==> config.mk <==
export PLATFORM = ihp-sg13g2
export DESIGN_NAME = najla_ln_arbiter
export DESIGN_NICKNAME = d
export VERILOG_FILES = /design/src/rtl/najla_ln_arbiter.sv
export SDC_FILE = /design/constraint.sdc
export NUM_CORES = 1
export LEC_CHECK = 0
export ABC_CLOCK_PERIOD_IN_PS = 1900
export BUFFER_PORTS_ARGS = -buffer_cell sg13g2_buf_2
export CORE_AREA = 20 20 293 296
export DETAILED_ROUTE_END_ITERATION = 12
export DIE_AREA = 0 0 313 316
export SLEW_MARGIN = 10
export SYNTH_ARGS = -nofsm -noshare
export SYNTH_HDL_FRONTEND = slang
export SYNTH_SLANG_ARGS = --single-unit
==> constraint.sdc <==
create_clock -name clk -period 1.9 [get_ports clk]
set_clock_uncertainty 0.15 [all_clocks]
set_input_delay 0.38 -clock clk [delete_from_list [all_inputs] [get_ports clk]]
set_output_delay 0.38 -clock clk [all_outputs]
set_load 0.02 [all_outputs]
==> src/rtl/najla_ln_arbiter.sv <==
// Round-robin share of one in-order ln/log10 unit across NREQ requesters; zero added latency, head-of-line blocking on rsp_ready.
// NAJLA_LN_ARB_FIXED_PRIO_EN selects fixed priority (lowest index wins) instead of round-robin.
module najla_ln_arbiter #(
  parameter int NREQ  = 4,
  parameter int DEPTH = 8
) (
  input  logic                     clk,
  input  logic                     rst_n,
  input  logic [NREQ-1:0]          req_valid,
  output logic [NREQ-1:0]          req_ready,
  input  logic [NREQ*128-1:0]      req_x_q64,
  output logic [NREQ-1:0]          rsp_valid,
  input  logic [NREQ-1:0]          rsp_ready,
  output logic signed [63:0]       rsp_ln_q30,
  output logic signed [63:0]       rsp_log10_q30,
  output logic                     u_in_valid,
  input  logic                     u_in_ready,
  output logic [127:0]             u_in_x_q64,
  input  logic                     u_out_valid,
  output logic                     u_out_ready,
  input  logic signed [63:0]       u_out_ln_q30,
  input  logic signed [63:0]       u_out_log10_q30,
  input  logic                     drain_req,
  output logic                     drain_done,
  output logic                     err_orphan
);

  localparam int IW  = $clog2(NREQ);
  localparam int CIW = IW + 1;
  localparam int AW  = $clog2(DEPTH);
  localparam int CW  = AW + 1;

  typedef enum logic [1:0] {RUN, DRAIN, DRAINED} state_t;

  state_t          state;
  logic [IW-1:0]   tag_mem [DEPTH];
  logic [AW-1:0]   wr_ptr;
  logic [AW-1:0]   rd_ptr;
  logic [CW-1:0]   count;
  logic [CW-1:0]   count_next;
  logic [IW-1:0]   rr_ptr;
  logic [IW-1:0]   win;
  logic            win_found;
  logic [CIW-1:0]  cand;
  logic [IW-1:0]   head;
  logic            empty;
  logic            can_issue;
  logic            fire;
  logic            pop;

  // Cyclic search starting at rr_ptr; with rr_ptr pinned at 0 this is plain fixed priority.
  always_comb begin
    win       = '0;
    win_found = 1'b0;
    cand      = '0;
    for (int k = 0; k < NREQ; k++) begin
      cand = {1'b0, rr_ptr} + CIW'(k);
      if (cand >= CIW'(NREQ)) cand = cand - CIW'(NREQ);
      if (!win_found && req_valid[cand[IW-1:0]]) begin
        win       = cand[IW-1:0];
        win_found = 1'b1;
      end
    end
  end

  assign can_issue  = (state == RUN) && !drain_req && (count < CW'(DEPTH));
  assign u_in_valid = can_issue && (|req_valid);
  assign u_in_x_q64 = win_found ? req_x_q64[128*win +: 128] : 128'd0;
  assign fire       = u_in_valid && u_in_ready;

  always_comb begin
    req_ready = '0;
    if (fire) req_ready[win] = 1'b1;
  end

  assign empty = (count == '0);
  assign head  = tag_mem[rd_ptr];

  always_comb begin
    rsp_valid = '0;
    if (u_out_valid && !empty) rsp_valid[head] = 1'b1;
  end

  // With no tag outstanding any result is an orphan and is swallowed.
  assign u_out_ready   = empty ? u_out_valid : rsp_ready[head];
  assign pop           = u_out_valid && u_out_ready && !empty;
  assign rsp_ln_q30    = u_out_ln_q30;
  assign rsp_log10_q30 = u_out_log10_q30;
  assign count_next    = count + CW'(fire) - CW'(pop);

  always_ff @(posedge clk) begin
    if (fire) tag_mem[wr_ptr] <= win;
  end

`ifdef NAJLA_LN_ARB_FIXED_PRIO_EN
  assign rr_ptr = '0;
`else
  always_ff @(posedge clk or negedge rst_n) begin
    if (!rst_n) begin
      rr_ptr <= '0;
    end else if (fire) begin
      rr_ptr <= (win == IW'(NREQ - 1)) ? '0 : win + 1'b1;
    end
  end
`endif

  always_ff @(posedge clk or negedge rst_n) begin
    if (!rst_n) begin
      wr_ptr     <= '0;
      rd_ptr     <= '0;
      count      <= '0;
      err_orphan <= 1'b0;
    end else begin
      if (fire) wr_ptr <= wr_ptr + 1'b1;
      if (pop) rd_ptr <= rd_ptr + 1'b1;
      count <= count_next;
      if (u_out_valid && empty) err_orphan <= 1'b1;
    end
  end

  // Emptiness is judged on post-update occupancy so drain_done follows the last pop by one cycle.
  always_ff @(posedge clk or negedge rst_n) begin
    if (!rst_n) begin
      state      <= RUN;
      drain_done <= 1'b0;
    end else begin
      case (state)
        RUN: begin
          if (drain_req) begin
            if (count_next == '0) begin
              state      <= DRAINED;
              drain_done <= 1'b1;
            end else begin
              state <= DRAIN;
            end
          end
        end
        DRAIN: begin
          if (!drain_req) begin
            state <= RUN;
          end else if (count_next == '0) begin
            state      <= DRAINED;
            drain_done <= 1'b1;
          end
        end
        DRAINED: begin
          if (!drain_req) begin
            state      <= RUN;
            drain_done <= 1'b0;
          end
        end
        default: begin
          state      <= RUN;
          drain_done <= 1'b0;
        end
      endcase
    end
  end

endmodule

==> impl_metrics.env, run 1 <==
export IMPL_hpwl_mm=60.0
export IMPL_status="complete, but fails checks"
export IMPL_grt_pass1_wl_mm=83.2
export IMPL_syn_inst=599
export IMPL_slew_headroom_pct=90.0
export IMPL_postRouteAntennaNets=0
export IMPL_setup_slack_ns=-0.214
export IMPL_routedWlPerCell_um=51.8
export IMPL_whs_ns=0.131
export IMPL_vdd_ir_drop_max_mv=10.2
export IMPL_h_tree_depth=3
export IMPL_avgSynthCellArea_um2=17.8
export IMPL_drt_iter0_drc=555
export IMPL_crit_arrival_ns=1.58
export IMPL_rsz0062_at_grt="true"
export IMPL_gp_congestion=0.703
export IMPL_via_per_inst=6.04
export IMPL_tap_cells=0
export IMPL_final_max_slew_violation_count=0
export IMPL_r2r_setup_slack_ns=0.14
export IMPL_crit_type="input port to output pin"
export IMPL_grt_start_max_net_pins=9
export IMPL_clock_sinks=32
export IMPL_drc=0
export IMPL_yosys_area_top_type="mux4_1"
export IMPL_preCtsSetupSlack_ns=-0.456
export IMPL_netlist_cell_type_count=34
export IMPL_cts_root_buf="buf_8"
export IMPL_fp_coreArea_um2=74200
export IMPL_initial_core_util_pct=14.3
export IMPL_grt_overflow=0
export IMPL_final_util_pct=26.3
export IMPL_drv_fanout=0
export IMPL_cp_end_kind="output pin"
export IMPL_register_area_um2=1570
export IMPL_nFillCells=4998
export IMPL_max_cap_viol_count=0
export IMPL_chipHeight_um=316
export IMPL_worst_pin_slew_ns=0.250
export IMPL_p_per_area_nw_per_um2=514
export IMPL_synth_most_common_cell="buf_1"
export IMPL_grt_usage_pct=8.03
export IMPL_violations="setup timing"
export IMPL_final_nets=1913
export IMPL_die_area_um2=98900
export IMPL_hold_path_class="flip-flop to flip-flop"
export IMPL_die_x_um=313
export IMPL_leakage_uw=3.63
export IMPL_drive_gt1_share_pct=68.0
export IMPL_ys_top_cells_by_count="buf_1 (150), mux4_1 (132), nor2b_1 (132)"
export IMPL_critPathLaunchType="input port"
export IMPL_grt_pass1_vias=8062
export IMPL_antenna_found_initial=0
export IMPL_multiInputGateArea_um2=7740
export IMPL_yosysSeqAreaShare_pct=14.7
export IMPL_clk_latency_ns=0.17
export IMPL_cts_buffer_depth=2
export IMPL_cp_max_fo=8
export IMPL_synthFlopType="dfrbpq_1"
export IMPL_period_needed_ns=2.11
export IMPL_fin_setup_tns_ns=-16.59
export IMPL_routed_wl_mm=65.1
export IMPL_ios=921
export IMPL_vias=7602
export IMPL_synthTopCellsByArea="mux4_1 (47%), dfrbpq_1 (15%), nor2b_1 (11%)"
export IMPL_insertedDiodeCount=0
export IMPL_io_buffers=664
export IMPL_required_ns=1.37
export IMPL_dr_pass1_iters=4
export IMPL_final_setup_viol_count=129
export IMPL_power_total_uw=10000
export IMPL_tritoncts="done"
export IMPL_synth_top_cell_area_share_pct=47.3
export IMPL_ys_seq_elements=32
export IMPL_clock_fmax_ghz=0.473
export IMPL_syn_area_um2=10600
export IMPL_rows=72
export IMPL_area_delta_synth_final_pct=83.3
export IMPL_clk_pin_slew_ns=0.02
export IMPL_period_share_pct=111
export IMPL_cts_buffers=9
export IMPL_hold_viol=0
export IMPL_yosysWarnings=1
registers in the layout, summed over array words and instances (netlist names):
signal      cells
err_orphan      1
drain_done      1
count           4
rr_ptr          2
state           2
wr_ptr          3
rd_ptr          3
tag_mem        16
timing repair:
item,CTS,global route
setup endpoints to repair,135,137
gates resized for setup,180,84
setup buffers,24,4
hold buffers,0,0
pin swaps,7,3
cell families (layout without fill, tap and decap cells):
family / count (synthesis) / count (layout) / synth area share [%]
AO/OA/AOI/OAI: 25 / 25 / 2.44
AND/OR/NAND/NOR: 188 / 188 / 16.2
other: 1 / 16 / 0.0682
XOR/XNOR: 11 / 11 / 1.50
flip-flops: 32 / 32 / 14.7
buffers and inverters: 194 / 838 / 15.0
multiplexers: 148 / 148 / 50.1
per-stage QoR:
step,instances,area (um^2)
2_1_floorplan,614,10700
3_3_place_gp,1222,17000
3_5_place_dp,1227,17000
4_1_cts,1257,18900
5_1_grt,1258,19500
6_report,1258,19500
power by group:
part | total, uW | switching, uW | internal [uW]
Sequential | 1340 | 143 | 1200
Clock | 531 | 182 | 346
Combinational | 8140 | 3020 | 5120
Total | 10000 | 3340 | 6670
worst paths after layout:
path	from	depth (start not counted)	end
worst max-delay path	req_valid[2]	11	u_in_x_q64[110]
max in group asynchronous	rst_n	2	rd_ptr[0]
min in group asynchronous	rst_n	1	state[1]
worst min-delay path	tag_mem[6][0]	2	tag_mem[6][0]
worst max register to register	rd_ptr[0]	9	rd_ptr[1]
worst min register to register	tag_mem[6][0]	2	tag_mem[6][0]
layer usage:
metal   global-route usage (%)  up-vias  wire [um]
Metal5                  0.0621        -        215
Metal1                       -     3571          -
Metal3                    13.8      293      30900
Metal4                   0.784       14       2790
Metal2                    18.0     3724      31200
worst max-delay path, stage by stage:
cell and delay, ns:
buf_2 0.07, nand2b_1 0.04, a21o_1 0.11, nand3_1 0.11, buf_8 0.13, buf_4 0.09
buf_16 0.08, buf_16 0.08, mux4_1 0.21, nor2b_2 0.16, buf_8 0.11
layout by cell type, fill, tap and decap left out, types with 2 or more instances in the layout:
| cell type | instances |
|---|---|
| inv_1 | 6 |
| nand2b_1 | 4 |
| o21ai_1 | 11 |
| dfrbpq_1 | 30 |
| nor3_2 | 3 |
| a21o_1 | 4 |
| a22oi_1 | 4 |
| mux4_1 | 132 |
| nand4_1 | 2 |
| nor2b_2 | 69 |
| xnor2_1 | 10 |
| nand3_1 | 6 |
| buf_1 | 56 |
| buf_16 | 26 |
| mux2_1 | 14 |
| a21oi_1 | 4 |
| mux2_2 | 2 |
| nor3_1 | 6 |
| a221oi_1 | 2 |
| nor4_2 | 2 |
| nand2_1 | 12 |
| tiehi | 16 |
| nor2b_1 | 63 |
| buf_2 | 628 |
| buf_4 | 13 |
| and2_1 | 3 |
| dfrbpq_2 | 2 |
| nor2_1 | 9 |
| nor4_1 | 2 |
| buf_8 | 108 |
area by class of cell:
| cell class | instances | share of cell area (%) |
|---|---|---|
| timing repair buffer | 822 | 50.3 |
| multi-input combinational | 372 | 39.7 |
| sequential | 32 | 8.06 |
| clock buffer | 9 | 1.09 |
| tie | 16 | 0.596 |
| inverter | 7 | 0.261 |
Power figures use the tool's default switching activity.
==> inputs of run 2 (changes only) <==
--- a/config.mk
+++ b/config.mk
@@ -5,7 +5,7 @@
 export SDC_FILE = /design/constraint.sdc
 export NUM_CORES = 1
 export LEC_CHECK = 0
-export ABC_CLOCK_PERIOD_IN_PS = 1900
+export ABC_CLOCK_PERIOD_IN_PS = 2100
 export BUFFER_PORTS_ARGS = -buffer_cell sg13g2_buf_2
 export CORE_AREA = 20 20 293 296
 export DETAILED_ROUTE_END_ITERATION = 12
==> constraint.sdc (replaced) <==
create_clock -name clk -period 2.1 [get_ports clk]
set_clock_uncertainty 0.15 [all_clocks]
set_input_delay 0.42 -clock clk [delete_from_list [all_inputs] [get_ports clk]]
set_output_delay 0.42 -clock clk [all_outputs]
set_load 0.02 [all_outputs]
==> impl_metrics.env, run 2 (synthesis gave the netlist of run 1 again) <==
export IMPL_grt_usage_pct=8.07
export IMPL_initial_core_util_pct=14.3
export IMPL_p_seq_share_pct=12.8
export IMPL_r2r_setup_slack_ns=0.26
export IMPL_clk_latency_ns=0.17
export IMPL_rows=72
export IMPL_nFillCells=4994
export IMPL_tap_cells=0
export IMPL_routedWlPerCell_um=52.9
export IMPL_final_setup_viol_count=86
export IMPL_period_needed_ns=2.20
export IMPL_max_cap_viol_count=0
export IMPL_grt_pass1_wl_mm=84.1
export IMPL_dpl_cell_area_um2=16800
export IMPL_register_area_um2=1570
export IMPL_grt_pass1_vias=8270
export IMPL_hpwl_mm=59.4
export IMPL_p_per_area_nw_per_um2=476
export IMPL_multiInputGateArea_um2=7770
export IMPL_grt_overflow=0
export IMPL_final_max_slew_violation_count=0
export IMPL_crit_path_end="u_in_x_q64[54]"
export IMPL_grt_start_max_net_pins=9
export IMPL_cp_max_fo=8
export IMPL_clkPwrFrac_pct=5.1
export IMPL_vias=7948
export IMPL_antenna_found_initial=0
export IMPL_area_delta_synth_final_pct=85.8
export IMPL_critPathLaunchType="input port"
export IMPL_slew_headroom_pct=90.4
export IMPL_drt_iter0_drc=514
export IMPL_clock_fmax_ghz=0.455
export IMPL_top_regs="tag_mem x16, count x4"
export IMPL_io_buffers=664
export IMPL_cp_end_kind="output pin"
export IMPL_required_ns=1.53
export IMPL_tritoncts="done"
export IMPL_cts_buffer_depth=2
export IMPL_timing_rr_start="rd_ptr[0]"
export IMPL_postRouteAntennaNets=0
export IMPL_share_comb_of_total_power_pct=82.1
export IMPL_fp_coreArea_um2=74200
export IMPL_layout_common_cells="buf_2 (624), mux4_1 (132), buf_8 (107), nor2b_2 (77), nor2b_1 (55)"
export IMPL_p_int_uw=6290
export IMPL_status="complete, but fails checks"
export IMPL_routed_wl_mm=66.5
export IMPL_switching_share_pct=33.2
export IMPL_final_common_cell="buf_2"
export IMPL_leakage_uw=3.62
export IMPL_hold_viol=0
export IMPL_dr_pass1_iters=6
export IMPL_clock_sinks=32
export IMPL_insertedDiodeCount=0
export IMPL_cts_root_buf="buf_8"
export IMPL_via_per_inst=6.32
export IMPL_setup_slack_ns=-0.0980
export IMPL_crit_type="input port to output pin"
export IMPL_largest_reg_flops=16
export IMPL_wl_metal2_mm=31.0
export IMPL_die_x_um=313
export IMPL_final_nets=1912
export IMPL_drv_fanout=0
export IMPL_r2r_end="rd_ptr[2]"
export IMPL_die_area_um2=98900
export IMPL_wl_metal3_mm=30.8
export IMPL_power_total_uw=9420
export IMPL_h_tree_depth=3
export IMPL_dr_wl_metal4_mm=3.91
export IMPL_hold_path_class="flip-flop to flip-flop"
export IMPL_crit_path_start="req_valid[3]"
export IMPL_cts_buffers=9
export IMPL_drc=0
export IMPL_chipHeight_um=316
export IMPL_vdd_ir_drop_max_mv=7.76
export IMPL_rsz0062_at_grt="true"
export IMPL_p_switching_uw=3130
export IMPL_crit_arrival_ns=1.63
export IMPL_worst_pin_slew_ns=0.242
export IMPL_period_share_pct=105
export IMPL_top_register="tag_mem"
export IMPL_clk_pin_slew_ns=0.02
export IMPL_gp_congestion=0.700
export IMPL_reg2reg_depth=9
export IMPL_drive_gt1_share_pct=69.1
export IMPL_fin_area_um2=19800
export IMPL_ios=921
export IMPL_violations="setup timing"
==> run 2: cell count changes in the layout (fill, tap and decap cells not counted) <==
cell      change
buf_1         -6
buf_16        +7
inv_8         -1
buf_2         -4
inv_1         +1
and3_1        -1
buf_8         -1
dfrbpq_2      -1
dfrbpq_1      +1
buf_4         +3
nor2b_2       +8
and3_2        +1
nor2b_1       -8
==> run 2: how the worst min path moves through the flow <==
stage,end,start,cells after the start
floorplan,tag_mem[0][0],tag_mem[0][0],2
finish,err_orphan,err_orphan,1
global route,err_orphan,err_orphan,1
CTS,err_orphan,err_orphan,1
detailed placement,err_orphan,err_orphan,1
global placement,tag_mem[0][0],tag_mem[0][0],2
==> run 2: routing by layer <==
metal	part of all wire (%)	global-route usage (%)
Metal2	47	18.0
Metal3	46	13.6
Metal4	5.9	0.888
Metal5	1.1	0.290
==> run 2: cell type report <==
| class | count | share of cell area (%) |
|---|---|---|
| multi-input combinational | 372 | 39.3 |
| timing repair buffer | 821 | 50.9 |
| clock buffer | 9 | 1.07 |
| inverter | 7 | 0.193 |
| sequential | 32 | 7.94 |
| tie | 16 | 0.587 |
==> run 2: timing repair <==
action	in CTS	in global routing
endpoints found under the setup margin	129	134
cloned	0	0
hold buffers	0	0
setup buffers	26	13
pin swaps	6	5
resized for setup	182	115
==> run 2: per-stage QoR <==
step           worst slack (ns)  utilization (%)  hold WS (ns)  instances  TNS [ns]
2_1_floorplan             0.146                -         0.112        614         0
3_3_place_gp             -0.212             22.6         0.123       1216    -15.76
3_5_place_dp             -0.264             22.6         0.128       1218    -19.70
4_1_cts                  -0.112             25.2         0.136       1252     -6.67
5_1_grt                  -0.224             26.6         0.153       1257    -15.09
6_report                -0.0980             26.6         0.132       1257     -3.25
==> run 2: power by group through the flow <==
stage,sequential [uW],combinational (uW),clock (uW)
floorplan,1160,3800,0
global placement,1210,5820,0
detailed placement,1210,5870,0
CTS,1210,6980,489
global route,1230,8000,509
finish,1200,7730,484
==> run 2: worst max-delay path: stages <==
cell	delay (ns)
buf_16	0.05
nor2b_2	0.03
a21o_1	0.12
a221oi_1	0.15
buf_2	0.14
buf_16	0.09
buf_16	0.08
buf_16	0.08
buf_16	0.07
mux4_1	0.11
nor2b_2	0.15
buf_8	0.10
==> inputs of run 3 (changes only) <==
--- a/config.mk
+++ b/config.mk
@@ -10,6 +10,7 @@
 export CORE_AREA = 20 20 293 296
 export DETAILED_ROUTE_END_ITERATION = 12
 export DIE_AREA = 0 0 313 316
+export SKIP_LAST_GASP = 1
 export SLEW_MARGIN = 10
 export SYNTH_ARGS = -nofsm -noshare
 export SYNTH_HDL_FRONTEND = slang
==> impl_metrics.env, run 3 (synthesis gave the netlist of run 1 again) <==
export IMPL_status="complete, but fails checks"
export IMPL_violations="setup timing"
export IMPL_leakage_uw=3.62
export IMPL_rows=72
export IMPL_antenna_found_initial=0
export IMPL_layout_common_cells="buf_2 (621), mux4_1 (132), buf_8 (111), nor2b_2 (75), nor2b_1 (57)"
export IMPL_vdd_ir_drop_max_mv=9.30
export IMPL_cp_max_fo=8
export IMPL_period_share_pct=104
export IMPL_via_per_inst=6.29
export IMPL_die_x_um=313
export IMPL_gp_congestion=0.700
export IMPL_drive_gt1_share_pct=68.7
export IMPL_drc=0
export IMPL_postRouteAntennaNets=0
export IMPL_initial_core_util_pct=14.3
export IMPL_grt_pass1_vias=8271
export IMPL_hold_viol=0
export IMPL_period_needed_ns=2.19
export IMPL_h_tree_depth=3
export IMPL_final_max_slew_violation_count=0
export IMPL_top_regs="tag_mem x16, count x4"
export IMPL_tap_cells=0
export IMPL_clock_fmax_ghz=0.457
export IMPL_final_common_cell="buf_2"
export IMPL_r2r_setup_slack_ns=0.26
export IMPL_dr_pass1_iters=4
export IMPL_clkPwrFrac_pct=5.1
export IMPL_cts_buffers=9
export IMPL_tritoncts="done"
export IMPL_vias=7926
export IMPL_grt_start_max_net_pins=9
export IMPL_hpwl_mm=59.4
export IMPL_insertedDiodeCount=0
export IMPL_switching_share_pct=33.2
export IMPL_chipHeight_um=316
export IMPL_preCtsSetupSlack_ns=-0.264
export IMPL_slew_headroom_pct=90.4
export IMPL_fp_coreArea_um2=74200
export IMPL_p_seq_share_pct=12.8
export IMPL_routed_wl_mm=66.3
export IMPL_share_comb_of_total_power_pct=82.1
export IMPL_die_area_um2=98900
export IMPL_critPathLaunchType="input port"
export IMPL_final_nets=1915
export IMPL_p_per_area_nw_per_um2=476
export IMPL_clock_sinks=32
export IMPL_crit_arrival_ns=1.62
export IMPL_setup_slack_ns=-0.0902
export IMPL_p_int_uw=6310
export IMPL_crit_type="input port to output pin"
export IMPL_routedWlPerCell_um=52.6
export IMPL_placed_cells=1218
export IMPL_clk_pin_slew_ns=0.02
export IMPL_final_util_pct=26.7
export IMPL_cp_end_kind="output pin"
export IMPL_drv_fanout=0
export IMPL_fin_cells=1260
export IMPL_worst_pin_slew_ns=0.241
export IMPL_grt_overflow=0
export IMPL_area_delta_synth_final_pct=86.4
export IMPL_rsz0062_at_grt="true"
export IMPL_required_ns=1.53
export IMPL_grt_usage_pct=8.07
export IMPL_p_switching_uw=3140
export IMPL_ios=921
export IMPL_clk_latency_ns=0.17
export IMPL_grt_pass1_wl_mm=84.1
export IMPL_cts_root_buf="buf_8"
export IMPL_drt_iter0_drc=501
export IMPL_cts_buffer_depth=2
export IMPL_hold_path_class="flip-flop to flip-flop"
export IMPL_final_setup_viol_count=90
export IMPL_io_buffers=664
export IMPL_largest_reg_flops=16
export IMPL_top_register="tag_mem"
export IMPL_max_cap_viol_count=0
==> run 3: cell count changes in the layout (fill, tap and decap cells not counted), sizes merged <==
cell,before,now
buf,830,833
==> run 3: critical path, cell delays in order <==
cell and delay [ns]:
buf_16 0.05, nor2b_2 0.03, o21ai_1 0.11, nand3_1 0.15, buf_8 0.15, buf_16 0.10, buf_2 0.10, buf_16 0.08
mux4_1 0.21, nor2b_1 0.10, buf_2 0.11
==> run 3: final timing paths <==
| kind | start | to | cells past startpoint |
|---|---|---|---|
| max in group asynchronous | rst_n | wr_ptr[2] | 2 |
| setup reg to reg | rd_ptr[0] | rd_ptr[2] | 9 |
| min in group asynchronous | rst_n | state[0] | 1 |
| hold / removal | err_orphan | err_orphan | 1 |
| hold reg to reg | err_orphan | err_orphan | 1 |
| setup / recovery | req_valid[3] | u_in_x_q64[50] | 11 |
==> run 3: repair_timing <==
action / 4_1_cts / 5_1_grt
setup endpoints to repair: 129 / 134
endpoints found under the hold margin: 0 / 0
pin swaps: 4 / 7
gates resized for setup: 177 / 120
setup buffers: 26 / 17
hold buffers: 0 / 0
==> run 3: power by group through the flow <==
stage / Combinational [uW] / Sequential, uW / Clock (uW)
after floorplan: 3800 / 1160 / 0
after global placement: 5820 / 1210 / 0
after detailed placement: 5870 / 1210 / 0
after CTS: 6970 / 1210 / 489
after global routing: 8020 / 1230 / 509
final: 7760 / 1210 / 484
==> run 3: final cells by class <==
cell class | instances | area (um^2)
inverters | 7 | 38.1
repair buffers | 824 | 10100
fillers | 4995 | 54400
flip-flops and latches | 32 | 1570
clock buffers | 9 | 212
multi-input cells | 372 | 7760
tie cells | 16 | 116
==> run 3: through the flow <==
step | power (uW) | setup TNS [ns] | hold slack (ns) | area (um^2)
after floorplan | 4960 | 0 | 0.112 | 10700
after global placement | 7020 | -15.76 | 0.123 | 16800
after detailed placement | 7080 | -19.70 | 0.128 | 16800
after CTS | 8670 | -6.83 | 0.136 | 18700
after global routing | 9760 | -14.73 | 0.153 | 19800
final | 9450 | -3.35 | 0.133 | 19800
==> run 3: metal layers <==
layer	part of all wire, %	vias up	wire [um]	global-route usage, %
Metal1	-	3579	-	-
Metal5	0.95	-	628	0.290
Metal3	47	354	30900	13.6
Metal2	47	3976	31000	18.0
Metal4	5.6	17	3720	0.888
